[src/rtl/adcv_averager.sv]
// Decimating boxcar averager for the ramp-ADC output stream.
// Averages 2^LOG2_N codes with round-half-up and hands the mean out via a one-deep valid/ready buffer.
module adcv_averager #(
  parameter int unsigned DATA_BITS = 7,
  parameter int unsigned LOG2_N    = 4
) (
  input  logic                 clock,
  input  logic                 reset,
  input  logic                 enable,
  input  logic [DATA_BITS-1:0] sample_in,
  input  logic                 sample_valid,
  output logic [DATA_BITS-1:0] avg_out,
  output logic                 avg_valid,
  input  logic                 avg_ready,
  output logic [7:0]           overrun_count
);

  localparam int unsigned ACC_W   = DATA_BITS + LOG2_N;
  localparam int unsigned SUM_W   = ACC_W + 1;
  localparam int unsigned CNT_W   = (LOG2_N == 0) ? 1 : LOG2_N;
  localparam int unsigned N       = 1 << LOG2_N;
  localparam int unsigned LAST    = N - 1;
  localparam int unsigned HALF    = N >> 1;
  localparam logic [7:0]  OVR_MAX = 8'hFF;

  logic [ACC_W-1:0]     acc, acc_n;
  logic [CNT_W-1:0]     cnt, cnt_n;
  logic [DATA_BITS-1:0] avg_out_n;
  logic                 avg_valid_n;
  logic [7:0]           overrun_count_n;

  logic                 accept_c;
  logic                 complete_c;
  logic                 can_load_c;
  logic [SUM_W-1:0]     sum_c;
  logic [DATA_BITS-1:0] result_c;

  // Window arithmetic; with LOG2_N=0 HALF is 0 and the shift is a pass-through.
  always_comb begin
    accept_c   = enable & sample_valid;
    complete_c = accept_c & (cnt == CNT_W'(LAST));
    can_load_c = ~avg_valid | avg_ready;
    sum_c      = SUM_W'(acc) + SUM_W'(sample_in);
    result_c   = DATA_BITS'((sum_c + SUM_W'(HALF)) >> LOG2_N);
  end

  // Next-state for accumulator, output buffer and overrun counter.
  always_comb begin
    acc_n           = acc;
    cnt_n           = cnt;
    avg_out_n       = avg_out;
    avg_valid_n     = avg_valid;
    overrun_count_n = overrun_count;

    if (!enable) begin
      acc_n = '0;
      cnt_n = '0;
    end else if (accept_c) begin
      if (complete_c) begin
        acc_n = '0;
        cnt_n = '0;
      end else begin
        acc_n = acc + ACC_W'(sample_in);
        cnt_n = cnt + CNT_W'(1);
      end
    end

    if (complete_c && can_load_c) begin
      avg_out_n   = result_c;
      avg_valid_n = 1'b1;
    end else if (avg_valid && avg_ready) begin
      avg_valid_n = 1'b0;
    end

    // A completed window with a stalled, occupied buffer is dropped.
    if (complete_c && !can_load_c && overrun_count != OVR_MAX) begin
      overrun_count_n = overrun_count + 8'd1;
    end
  end

  always_ff @(posedge clock or negedge reset) begin
    if (!reset) begin
      acc           <= '0;
      cnt           <= '0;
      avg_out       <= '0;
      avg_valid     <= 1'b0;
      overrun_count <= '0;
    end else begin
      acc           <= acc_n;
      cnt           <= cnt_n;
      avg_out       <= avg_out_n;
      avg_valid     <= avg_valid_n;
      overrun_count <= overrun_count_n;
    end
  end

endmodule

[config.mk]
export PLATFORM = asap7
export DESIGN_NAME = adcv_averager
export DESIGN_NICKNAME = d
export VERILOG_FILES = /design/src/rtl/adcv_averager.sv
export SDC_FILE = /design/constraint.sdc
export NUM_CORES = 1
export LEC_CHECK = 0
export ABC_AREA = 1
export BUFFER_PORTS_ARGS = -buffer_cell BUFx2_ASAP7_75t_R
export CORE_MARGIN = 1.2
export CORE_UTILIZATION = 50
export CORNER = TC
export CTS_BUF_LIST = BUFx4_ASAP7_75t_R BUFx8_ASAP7_75t_R
export DETAILED_ROUTE_END_ITERATION = 8
export GPL_TIMING_DRIVEN = 0
export PLACE_DENSITY = 0.71
export SYNTH_ARGS = -nofsm -noshare
export SYNTH_HDL_FRONTEND = slang
export SYNTH_SLANG_ARGS = --single-unit
[constraint.sdc]
# times in ps, capacitances in fF
create_clock -name clock -period 530 [get_ports clock]
set_input_delay 106 -clock clock [delete_from_list [all_inputs] [get_ports clock]]
set_output_delay 106 -clock clock [all_outputs]
set_load 3 [all_outputs]
# Word-level counts from Yosys, hierarchy flattened
# Cells that the tools add are included.
# word_totals
ff_bits	31
inputBits	12
output_inout_bits	16
wordCells	31
# op_classes
addsub	5
n_eq_ne	3
muxes	8
n_bitwise	4
n_reduce_logical	6
# ops
operator	n
11-bit two-way mux	3
11-bit by 7-bit adder with 11-bit output	2
4-bit two-way mux	3
11-bit by 4-bit adder with 11-bit output (second input constant)	1
8-bit by 1-bit adder with 8-bit output (second input constant)	1
8-bit inequality test (second input constant)	1
4-bit by 1-bit adder with 4-bit output (second input constant)	1
4-bit equality test (second input constant)	1
1-bit logical AND	4
1-bit AND	2
1-bit two-way mux	2
2-bit by 1-bit inequality test with 1-bit output (second input constant)	1
2-bit nonzero test	1
1-bit zero test	1
1-bit inverter	1
1-bit bitwise OR	1

# Depth between registers and ports, before layout
# Gate-level depths: netlist of the first run.
# depth
word_depth	5
mapped_depth	11
mapped_depth_nobuf	11

# Worst setup path before layout of the first run
# No wires, ideal clock.
# synth_path
path_type	in2reg
start	input port sample_in[4]
end	register avg_out[4]
setup_ps	24.1
arrival_time_ps	356.0
t_required_ps	505.9
slack_ps	150.0
stages	9
n_path_buf	0
cell_sequence	INVx1 NOR2x1 INVx1 FAx1 OAI21x1 NOR2x1 AOI21x1 XOR2x2 AOI21x1
# synth_via
elab_chain_cells	2
# synth_lines
element	line	rtl
start: declaration	10	input logic [DATA_BITS-1:0] sample_in,
11-bit by 7-bit adder with 11-bit output	43	sum_c = SUM_W'(acc) + SUM_W'(sample_in);
11-bit by 4-bit adder with 11-bit output	44	result_c = DATA_BITS'((sum_c + SUM_W'(HALF)) >> LOG2_N);
end signal: assignment	91	avg_out <= avg_out_n;
end: declaration	12	output logic [DATA_BITS-1:0] avg_out,
# No other way between the ends.
# A chain may end at the register's enable or synchronous reset.

# Worst setup path after layout of the first run
# layout_path
start	input port sample_in[4]
end	register avg_out[6]
# Same word-level chain as after synthesis.

==> results of run 1 <==
## worst min-delay path by stage
stage,startpoint,to,slack (ps),cells past startpoint
floorplan,overrun_count[7],overrun_count[7],64,1
global placement,overrun_count[7],overrun_count[7],66,1
detailed placement,overrun_count[7],overrun_count[7],67,1
CTS,overrun_count[7],overrun_count[7],66,1
global route,overrun_count[7],overrun_count[7],69,1
finish,overrun_count[7],overrun_count[7],66,1
## cells in the final DEF, fill, tap and decap left out, types with 2 or more instances in the layout
cell type	n
AND2x2_ASAP7_75t_R	10
AND3x1_ASAP7_75t_R	3
AO21x1_ASAP7_75t_R	11
AO32x1_ASAP7_75t_R	5
AOI21x1_ASAP7_75t_R	11
BUFx2_ASAP7_75t_R	27
BUFx4_ASAP7_75t_R	5
DFFASRHQNx1_ASAP7_75t_R	31
FAx1_ASAP7_75t_R	4
INVx1_ASAP7_75t_R	51
INVx2_ASAP7_75t_R	4
NAND2x1_ASAP7_75t_R	29
NAND2x2_ASAP7_75t_R	4
NOR2x1_ASAP7_75t_R	20
NOR2x2_ASAP7_75t_R	8
OA21x2_ASAP7_75t_R	6
OAI21x1_ASAP7_75t_R	20
OR3x1_ASAP7_75t_R	2
TIEHIx1_ASAP7_75t_R	31
XNOR2x2_ASAP7_75t_R	7
XOR2x2_ASAP7_75t_R	10
## power by group
part / total (mW) / switching (mW) / internal, mW
clock: 0.0491 / 0.0246 / 0.0245
combinational: 0.0524 / 0.0290 / 0.0233
sequential: 0.0527 / 0.00369 / 0.0490
## worst max-delay path, cell delays in order
cell	delay, ps
BUFx2_ASAP7_75t_R	21
INVx1_ASAP7_75t_R	21
NOR2x1_ASAP7_75t_R	21
INVx1_ASAP7_75t_R	26
FAx1_ASAP7_75t_R	98
OAI21x1_ASAP7_75t_R	28
NOR2x1_ASAP7_75t_R	21
NAND2x1_ASAP7_75t_R	18
AOI21x1_ASAP7_75t_R	15
AND2x2_ASAP7_75t_R	24
OAI21x1_ASAP7_75t_R	12
## layout make-up
type | count | area (um^2) | share of cell area (%)
Inverter | 56 | 2.64 | 6.90
Clock buffer | 6 | 0.685 | 1.79
Clock inverter | 2 | 0.131 | 0.343
Multi-Input combinational cell | 158 | 17.9 | 46.9
Buffer | 1 | 0.0875 | 0.229
Tie cell | 31 | 1.36 | 3.55
Sequential cell | 31 | 11.8 | 30.7
Timing Repair Buffer | 27 | 1.97 | 5.15
Tap cell | 58 | 1.69 | 4.42
## kinds of logic after synthesis
group                      count (synthesis)
buffers and inverters                     57
AOI/OAI and AO/OA                         55
DFF                                       31
other                                      1
xor gates and xnor gates                  19
and+or+nand+nor                           80
adders and majority gates                  4
## stage by stage
stage	total power [mW]	utilization [%]
global placement	0.106	59.8
CTS	0.155	61.1
detailed placement	0.106	59.8
finish	0.154	61.1
floorplan	0.0989	-
global route	0.160	61.1
## sequential cells by signal, summed over array words and instances, names as in the netlist
| register | count |
|---|---|
| acc | 11 |
| overrun_count | 8 |
| avg_out | 7 |
| cnt | 4 |
| avg_valid | 1 |
## layer usage
layer | global-route usage [%] | part of all wire [%] | up-vias
M4 | 2.23 | 6.4 | 19
M1 | - | - | 842
M3 | 12.6 | 52 | 84
M2 | 12.7 | 38 | 1142
M7 | 0 | 0 | -
M5 | 2.08 | 3.0 | 0
M6 | 0 | 0 | 0
==> results.cfg, run 1 <==
[die]
rows = 29
die_width_um = 10.5
top_level_ports = 28
core-area_um2 = 62.6
fp.dieArea_um2 = 109
floorplan.die.height_um = 10.5
initial_core_util_pct = 51.9

[clock_network]
clk-insertion-delay-late_ps = 55
cts_root_buf = BUFx4_ASAP7_75t_R
cts_sinks = 31
post_cts_resize_count = 0
cts_max_level = 2
cts_buffers = 5
clock_tree_from_tritoncts = built
holdBufCountCts = 0
cts_setup_buffers = 0
cts.reportedPaths.clkPinSlew_ps = 21
cts.path.max_buffers = 2

[synth]
post_synth_and_or_nand_nor_area_fraction_pct = 24.6
postSynthRegisterBits = 31
most_area_consuming_cells_after_synthesis = DFFASRHQNx1_ASAP7_75t_R (36%), NAND2x1_ASAP7_75t_R (7.8%), OAI21x1_ASAP7_75t_R (7.2%)
synth_area_um2 = 32.5
mean_area_per_synthesized_cell_um2 = 0.131
synth_most_common_cell = INVx1_ASAP7_75t_R
synthDistinctLibCells = 30
xor_and_xnor_fraction_of_the_mapped_netlist_area_pct = 9.48
synth_top_area_share_pct = 36.2
async_reset_ff_share_pct = 100
warnings_from_yosys = 1
synth_compound_gate_area_share_pct = 18.6
part_of_the_yosys_area_used_for_sequential_elements_pct = 36.2
synth_fa_ha_area_share_pct = 2.52
cell_count_after_synthesis = 247
ys.flop_type = DFFASRHQNx1_ASAP7_75t_R
synth_comb_area_leader = simple AND/OR/NAND/NOR gates
synth_area_leader_cell = DFFASRHQNx1_ASAP7_75t_R
synthTopCellsByCount = INVx1_ASAP7_75t_R (51), DFFASRHQNx1_ASAP7_75t_R (31), NAND2x1_ASAP7_75t_R (29), NOR2x1_ASAP7_75t_R (20), OAI21x1_ASAP7_75t_R (20)

[timing]
hold_viol = 0
clock_skew_ps = 4.20
setup-violations-final = 0
final-max-slew-violation-count = 0
final.setup.tns_ps = 0
timing.final.crit_period_ps = 375
final_critical_path_setup_slack_ps = 155
max_freq_ghz = 2.67
relative_slew_margins_pct = 54.8
whs_ps = 66.4
period_share_pct = 70.7
worst-slew-pin-transition_ps = 145
rsz0062_at_grt = false

[routing]
dr_wl_m4_um = 32
dr_total_vias = 2087
post_drt_wl_per_cell_um = 1.35
routed_via_density = 5.64
detail_route.wirelength.m2_um = 192
drt_iter0_markers = 49
postRouteAntennaNets = 0
route.detailed.drc = 0
drt_wl_total_um = 501
drt_pass1_iterations = 4
dr_wl_m3_um = 260

[global_routing]
grt_start_max_net_pins = 32
number_of_global_route_vias_before_repair = 2056
wire_length_of_the_first_global_routing_pass_um = 861
global_router_s_overall_resource_usage_pct = 6.08
grt_overflow = 0

[final_layout]
antenna_cells = 0
layout_cell_share_with_drive_strength_beyond_1_pct = 28.5
final_net_count = 327
fillCellCount = 363
final_cell_area_um2 = 38.2
layoutNonFillerInstCount = 370
area.growth.synth_to_final_pct = 17.8

[worst_setup_path]
setup.worst_path.class = input port to flop
worstSetupStartpoint = sample_in[4]
r2r-end = avg_out[6]
arrival_ps = 412
worstPathMaxFanout = 3
crit_required_ps = 567
critical_path_capture_point = avg_out[6]
crit-reg2reg-launch = acc[4]
critical_path.startpoint_type = input port
ff2ff_setup_slack_ps = 158
depth_of_the_worst_register_to_register_path = 9
timing.critical_path.to_type = flop

[power]
vdd_drop_max_mv = 1.21
pwr_density_cell_nw_per_um2 = 4030
power.leakage_nw = 28.8

[worst_hold_path]
timing.hold.worst.class = flop to flop

[run]
max-cap-violations = 0

[placement]
detailed_place_hpwl_um = 407
globalplace.congestion = 0.538
placed_cell_area_um2 = 37.4
cells_after_dpl = 362
preCtsSetupSlack_ps = 95.2
placement.io_buffers = 27

[run_status]
result_of_the_run = complete, no violations
Note: power is estimated with default switching activity, not from simulation.
==> run 2, diff against run 1 <==
PLACE_DENSITY = 0.74   (was 0.71)
clock period = 340 ps   (was 530 ps; I/O delays follow)
==> run 2 against run 1 <==
Against the previous run:
- power rose by 58%
- global-route usage fell by 0.063 points
- core utilization rose by 0.51 points
- wire length fell by 2.0%
- setup slack got worse by 140 ps
- sequential power rose by 56%
- final area rose by 0.84%
- count of clock-buffer cells in the layout rose by 1
- via count rose by 1.0%
- sequential share of layout area fell by 0.26 points
- combinational power rose by 65%
- flip-flop and latch count did not move
- critical path type is now flop to flop
- largest power group is now combinational cells
==> results.cfg, run 2 (synthesis results as in run 1) <==
[placement]
detailed_place_hpwl_um = 392
placed_cell_area_um2 = 37.4
cells_after_dpl = 362
globalplace.congestion = 0.537
placement.io_buffers = 27
preCtsSetupSlack_ps = -47.1

[timing]
final_critical_path_setup_slack_ps = 19.4
hold_viol = 0
relative_slew_margins_pct = 56.1
worst-slew-pin-transition_ps = 141
max_freq_ghz = 3.12
rsz0062_at_grt = false
clock_skew_ps = 4.02
timing.final.crit_period_ps = 321
period_share_pct = 94.3
whs_ps = 32.5
setup-violations-final = 0
final-max-slew-violation-count = 0

[die]
die_width_um = 10.5
fp.dieArea_um2 = 109
core-area_um2 = 62.6
rows = 29
top_level_ports = 28
floorplan.die.height_um = 10.5
initial_core_util_pct = 51.9

[run]
max-cap-violations = 0

[worst_hold_path]
timing.hold.worst.class = input port to async pin

[clock_network]
cts.reportedPaths.clkPinSlew_ps = 21
cts_root_buf = BUFx4_ASAP7_75t_R
cts_max_level = 2
cts_buffers = 5
clk-insertion-delay-late_ps = 54
cts_sinks = 31
clock_tree_from_tritoncts = built
holdBufCountCts = 0
cts.path.max_buffers = 2

[power]
pwr_density_cell_nw_per_um2 = 6300
power.leakage_nw = 29.2
p_total_mw = 0.243
pwr-share-clk_pct = 30.7
power.share.sequential_pct = 33.8
proportion_of_total_power_due_to_net_switching_pct = 36.5
cellInternalPower_mw = 0.154
comb_power_share_pct = 35.5
power_switching_mw = 0.0887
vdd_drop_max_mv = 1.90

[run_status]
result_of_the_run = complete, no violations

[final_layout]
biggestRegsByFlops = acc (11), overrun_count (8), avg_out (7)
final_common_cell = INVx1_ASAP7_75t_R
fillCellCount = 346
most-common-layout-cells = INVx1_ASAP7_75t_R (50), DFFASRHQNx1_ASAP7_75t_R (31), TIEHIx1_ASAP7_75t_R (31)
layoutNonFillerInstCount = 374
regArea_um2 = 11.8
final_cell_area_um2 = 38.6
max_reg_flops = 11
area_used_by_multi_input_combinational_logic_um2 = 17.9
layout_cell_share_with_drive_strength_beyond_1_pct = 29.7
area.growth.synth_to_final_pct = 18.8
largest_register = acc
final_net_count = 331
antenna_cells = 0

[worst_setup_path]
cp_cell_sequence = INVx1, NAND2x1, FAx1, NAND2x1, NOR2x1, AOI21x1, XOR2x2, AOI21x1
r2r-end = avg_out[4]
arrival_ps = 358
depth_of_the_worst_register_to_register_path = 8
crit_slowest_cell = DFFASRHQNx1_ASAP7_75t_R
ff2ff_setup_slack_ps = 19
critical_path_capture_point = avg_out[4]
crit_path_max_incr_delay_ps = 77
setup.worst_path.class = flop to flop
worstSetupStartpoint = acc[5]
crit-reg2reg-launch = acc[5]
crit_required_ps = 377
critical_path.startpoint_type = flop
timing.critical_path.to_type = flop
worstPathMaxFanout = 3

[routing]
dr_total_vias = 2108
drt_iter0_markers = 38
drt_wl_total_um = 491
post_drt_wl_per_cell_um = 1.31
routed_via_density = 5.64
route.detailed.drc = 0
postRouteAntennaNets = 0
drt_pass1_iterations = 4

[global_routing]
grt_start_max_net_pins = 32
global_router_s_overall_resource_usage_pct = 6.01
grt_overflow = 0
wire_length_of_the_first_global_routing_pass_um = 861
number_of_global_route_vias_before_repair = 2051
## run 2: cell types whose count changed in the layout (fill, tap and decap cells not counted), sizes merged
| cell | previous run | this run |
|---|---|---|
| BUF | 34 | 39 |
| INV | 58 | 57 |
## run 2: power by group through the flow
stage                     Clock (mW)  Combinational [mW]  Sequential, mW
after detailed placement           0              0.0815          0.0843
final                         0.0745              0.0863          0.0820
after global placement             0              0.0807          0.0841
after CTS                     0.0759              0.0857          0.0821
after global routing          0.0790              0.0912          0.0824
after floorplan                    0              0.0704          0.0838
## run 2: worst min-delay path by stage
stage	startpoint	cells after the start	end
global placement	overrun_count[5]	1	overrun_count[5]
CTS	enable	2	cnt[2]
global route	enable	2	cnt[2]
floorplan	reset	0	acc[0]
finish	reset	1	overrun_count[1]
detailed placement	overrun_count[7]	1	overrun_count[7]
## run 2: cell type report
class / instances / share of cell area, %
Multi-Input combinational cell: 158 / 46.5
Sequential cell: 31 / 30.5
Inverter: 56 / 6.88
Timing Repair Buffer: 31 / 6.01
Tap cell: 58 / 4.39
Tie cell: 31 / 3.52
Clock buffer: 7 / 1.85
Buffer: 1 / 0.227
Clock inverter: 1 / 0.151
## run 2: per-stage QoR
| step | util, % | TNS, ps |
|---|---|---|
| floorplan | - | 0 |
| global placement | 59.8 | -187 |
| detailed placement | 59.8 | -186 |
| CTS | 61.5 | 0 |
| global route | 61.6 | 0 |
| finish | 61.6 | 0 |
## run 2: critical path, delay by kind of cell, from the launching register on
kind | cells | cell delay, ps
flops | 1 | 77
xor+xnor | 1 | 32
compound gates | 2 | 35
fa+ha+maj | 1 | 63
buf+inv | 1 | 22
simple gates | 3 | 73
## run 2: repair_timing
action	4_1_cts	5_1_grt
pin swaps	2	0
setup buffers	3	1
setup endpoints to repair	3	2
gates resized for setup	0	0
## run 2: per-layer routing
metal | track usage (%) | vias to the layer above | share of wire, % | wire [um]
M6 | 0 | 0 | 0 | 0
M7 | 0 | - | 0 | 0
M3 | 12.2 | 92 | 51 | 248
M2 | 12.9 | 1142 | 37 | 183
M1 | - | 850 | - | -
M5 | 1.97 | 0 | 3.7 | 18
M4 | 2.27 | 24 | 8.1 | 40
==> run 3, diff against run 2 <==
ABC_AREA = unset   (was 1)
PLACE_DENSITY = 0.71   (was 0.74)
clock period = 350 ps   (was 340 ps; I/O delays follow)
==> run 3 against run 2 <==
Against the previous run:
- power down 0.49%
- setup slack lost 15 ps
- critical path depth up 2
- final cell count decreased by 2.9%
- core utilization shrank 0.50 points
- largest power group unchanged
- sequential power shrank 2%
- clock skew is 1.2 ps lower
- flip-flop and latch count did not move
- clock power grew 1%
- critical path type unchanged
==> results.cfg, run 3 <==
[synth]
async_reset_ff_share_pct = 100
mean_area_per_synthesized_cell_um2 = 0.134
synth_area_um2 = 31.9
warnings_from_yosys = 1
postSynthRegisterBits = 31
cell_count_after_synthesis = 237
synth_top_area_share_pct = 36.9
ys.flop_type = DFFASRHQNx1_ASAP7_75t_R
synth_most_common_cell = INVx1_ASAP7_75t_R
synthDistinctLibCells = 32
part_of_the_yosys_area_used_for_sequential_elements_pct = 36.9
most_area_consuming_cells_after_synthesis = DFFASRHQNx1_ASAP7_75t_R (37%), XNOR2x2_ASAP7_75t_R (6.5%), INVx1_ASAP7_75t_R (5.6%)
synth_area_leader_cell = DFFASRHQNx1_ASAP7_75t_R
synthTopCellsByCount = INVx1_ASAP7_75t_R (41), DFFASRHQNx1_ASAP7_75t_R (31), AND2x2_ASAP7_75t_R (20), AO21x1_ASAP7_75t_R (18), AND3x1_ASAP7_75t_R (16)

[worst_hold_path]
timing.hold.worst.class = input port to flop
min_delay_path_depth = 2
holdPathEnd = avg_valid
min_from = avg_ready

[worst_setup_path]
crit_slowest_cell = DFFASRHQNx1_ASAP7_75t_R
crit-reg2reg-launch = acc[4]
timing.critical_path.to_type = flop
crit_required_ps = 388
critical_path.startpoint_type = flop
setup.worst_path.class = flop to flop
cp_cell_sequence = INVx3, AND2x4, INVx3, FAx1, OA21x2, AO32x1, AO32x1, BUFx6f, NAND3x1, AO31x2
worst-path-stages = 10
depth_of_the_worst_register_to_register_path = 10
r2r-end = avg_out[6]
arrival_ps = 384
worst-path-buf-inv = 3
timing.critical_path.max_delay_family = compound AO/OA/AOI/OAI gates
ff2ff_setup_slack_ps = 4
worstPathMaxFanout = 5
crit_path_max_incr_delay_ps = 71

[final_layout]
layout_cell_share_with_drive_strength_beyond_1_pct = 33.8
layoutNonFillerInstCount = 363
final_common_cell = INVx1_ASAP7_75t_R
largest_register = acc
area.growth.synth_to_final_pct = 19.3
final_cell_area_um2 = 38.0
final_net_count = 320
most-common-layout-cells = INVx1_ASAP7_75t_R (39), DFFASRHQNx1_ASAP7_75t_R (31), TIEHIx1_ASAP7_75t_R (31)
biggestRegsByFlops = acc (11), overrun_count (8), avg_out (7)
antenna_cells = 0
fillCellCount = 379
max_reg_flops = 11

[timing]
rsz0062_at_grt = true
relative_slew_margins_pct = 57.1
setup-violations-final = 0
whs_ps = 30.7
clock_skew_ps = 2.84
hold_viol = 0
final.setup.tns_ps = 0
period_share_pct = 98.9
timing.final.crit_period_ps = 346
max_freq_ghz = 2.89
worst-slew-pin-transition_ps = 137
final-max-slew-violation-count = 0

[die]
rows = 29
floorplan.die.height_um = 10.4
core-area_um2 = 62.2
die_width_um = 10.4
fp.dieArea_um2 = 108
initial_core_util_pct = 51.3
top_level_ports = 28

[global_routing]
grt_overflow = 0
number_of_global_route_vias_before_repair = 2060
grt_busiest_layer = M2
global_router_s_overall_resource_usage_pct = 6.41
gr-usage-m4_pct = 1.81
gr-usage-m2_pct = 14.9
grt_start_max_net_pins = 32
grt_use_m3_pct = 12.4
wire_length_of_the_first_global_routing_pass_um = 915

[clock_network]
cts_max_level = 2
cts.path.max_buffers = 2
post_cts_resize_count = 0
holdBufCountCts = 0
clk-insertion-delay-late_ps = 54
clock_tree_from_tritoncts = built
cts.reportedPaths.clkPinSlew_ps = 21
cts_sinks = 31
cts_buffers = 5
cts_root_buf = BUFx4_ASAP7_75t_R

[power]
power.leakage_nw = 28.7
vdd_drop_max_mv = 1.50
p_total_mw = 0.242
pwr_density_cell_nw_per_um2 = 6360

[run_status]
result_of_the_run = complete, no violations

[placement]
globalplace.congestion = 0.544
cells_after_dpl = 350
placement.io_buffers = 25
detailed_place_hpwl_um = 411
placed_cell_area_um2 = 36.8

[run]
max-cap-violations = 0

[routing]
dr_total_vias = 2198
drt_wl_total_um = 534
drt_pass1_iterations = 4
route.detailed.drc = 0
routed_via_density = 6.06
drt_iter0_markers = 49
post_drt_wl_per_cell_um = 1.47
postRouteAntennaNets = 0
run 3: worst reg2reg max path, delay by kind of cell, from the launching register on:
family	cells	stage delay, ps
compound gates	4	123
buf+inv	3	46
flops	1	71
fa+ha+maj	1	52
simple gates	2	38
run 3: worst max path at each step:
| stage | startpoint | to |
|---|---|---|
| 2_1_floorplan | acc[4] | avg_out[6] |
| 3_3_place_gp | sample_in[4] | avg_out[6] |
| 3_5_place_dp | sample_in[4] | avg_out[6] |
| 4_1_cts | acc[4] | avg_out[6] |
| 5_1_grt | acc[4] | avg_out[5] |
| 6_report | acc[4] | avg_out[6] |
run 3: final cells by class:
type | instances | area, um^2 | share of cell area, %
multi-input cells | 154 | 17.4 | 45.8
clock buffers | 6 | 0.685 | 1.80
plain buffers | 7 | 0.656 | 1.73
flip-flops and latches | 31 | 11.8 | 30.9
repair buffers | 31 | 2.35 | 6.18
clock inverters | 2 | 0.131 | 0.345
well taps | 58 | 1.69 | 4.45
tie cells | 31 | 1.36 | 3.57
inverters | 43 | 1.98 | 5.22
run 3: where the power goes:
group	internal (mW)	leakage, nW	switching (mW)	total (mW)
Sequential	0.0751	4.87	0.00546	0.0806
Combinational	0.0432	22.8	0.0426	0.0858
Clock	0.0372	0.964	0.0381	0.0753
Total	0.155	28.7	0.0861	0.242
run 3: metrics by stage:
step / utilization [%] / setup WS [ps]
6_report: 61.1 / 3.91
3_3_place_gp: 59.2 / -34.2
4_1_cts: 60.9 / 2.23
2_1_floorplan: - / -4.29
3_5_place_dp: 59.2 / -32.0
5_1_grt: 61.1 / -3.07
run 3: cell families (layout without fill, tap and decap cells):
| group | count (synthesis) | in the layout | share of synthesized area (%) |
|---|---|---|---|
| buf+inv | 51 | 89 | 8.56 |
| simple gates | 71 | 71 | 20.3 |
| other cells | 1 | 31 | 0.137 |
| xor+xnor | 22 | 22 | 11.4 |
| fa+ha+maj | 4 | 4 | 2.56 |
| compound gates | 57 | 57 | 20.2 |
| flops | 31 | 31 | 36.9 |
run 3: repair_timing:
action | in CTS | in global routing
setup buffers | 3 | 3
pin swaps | 2 | 3
setup endpoints to repair | 3 | 4
run 3: per-layer routing:
layer	part of all wire (%)	wire length, um
M5	3.2	17
M7	0	0
M6	0	0
M2	42	225
M3	49	260
M4	5.6	30
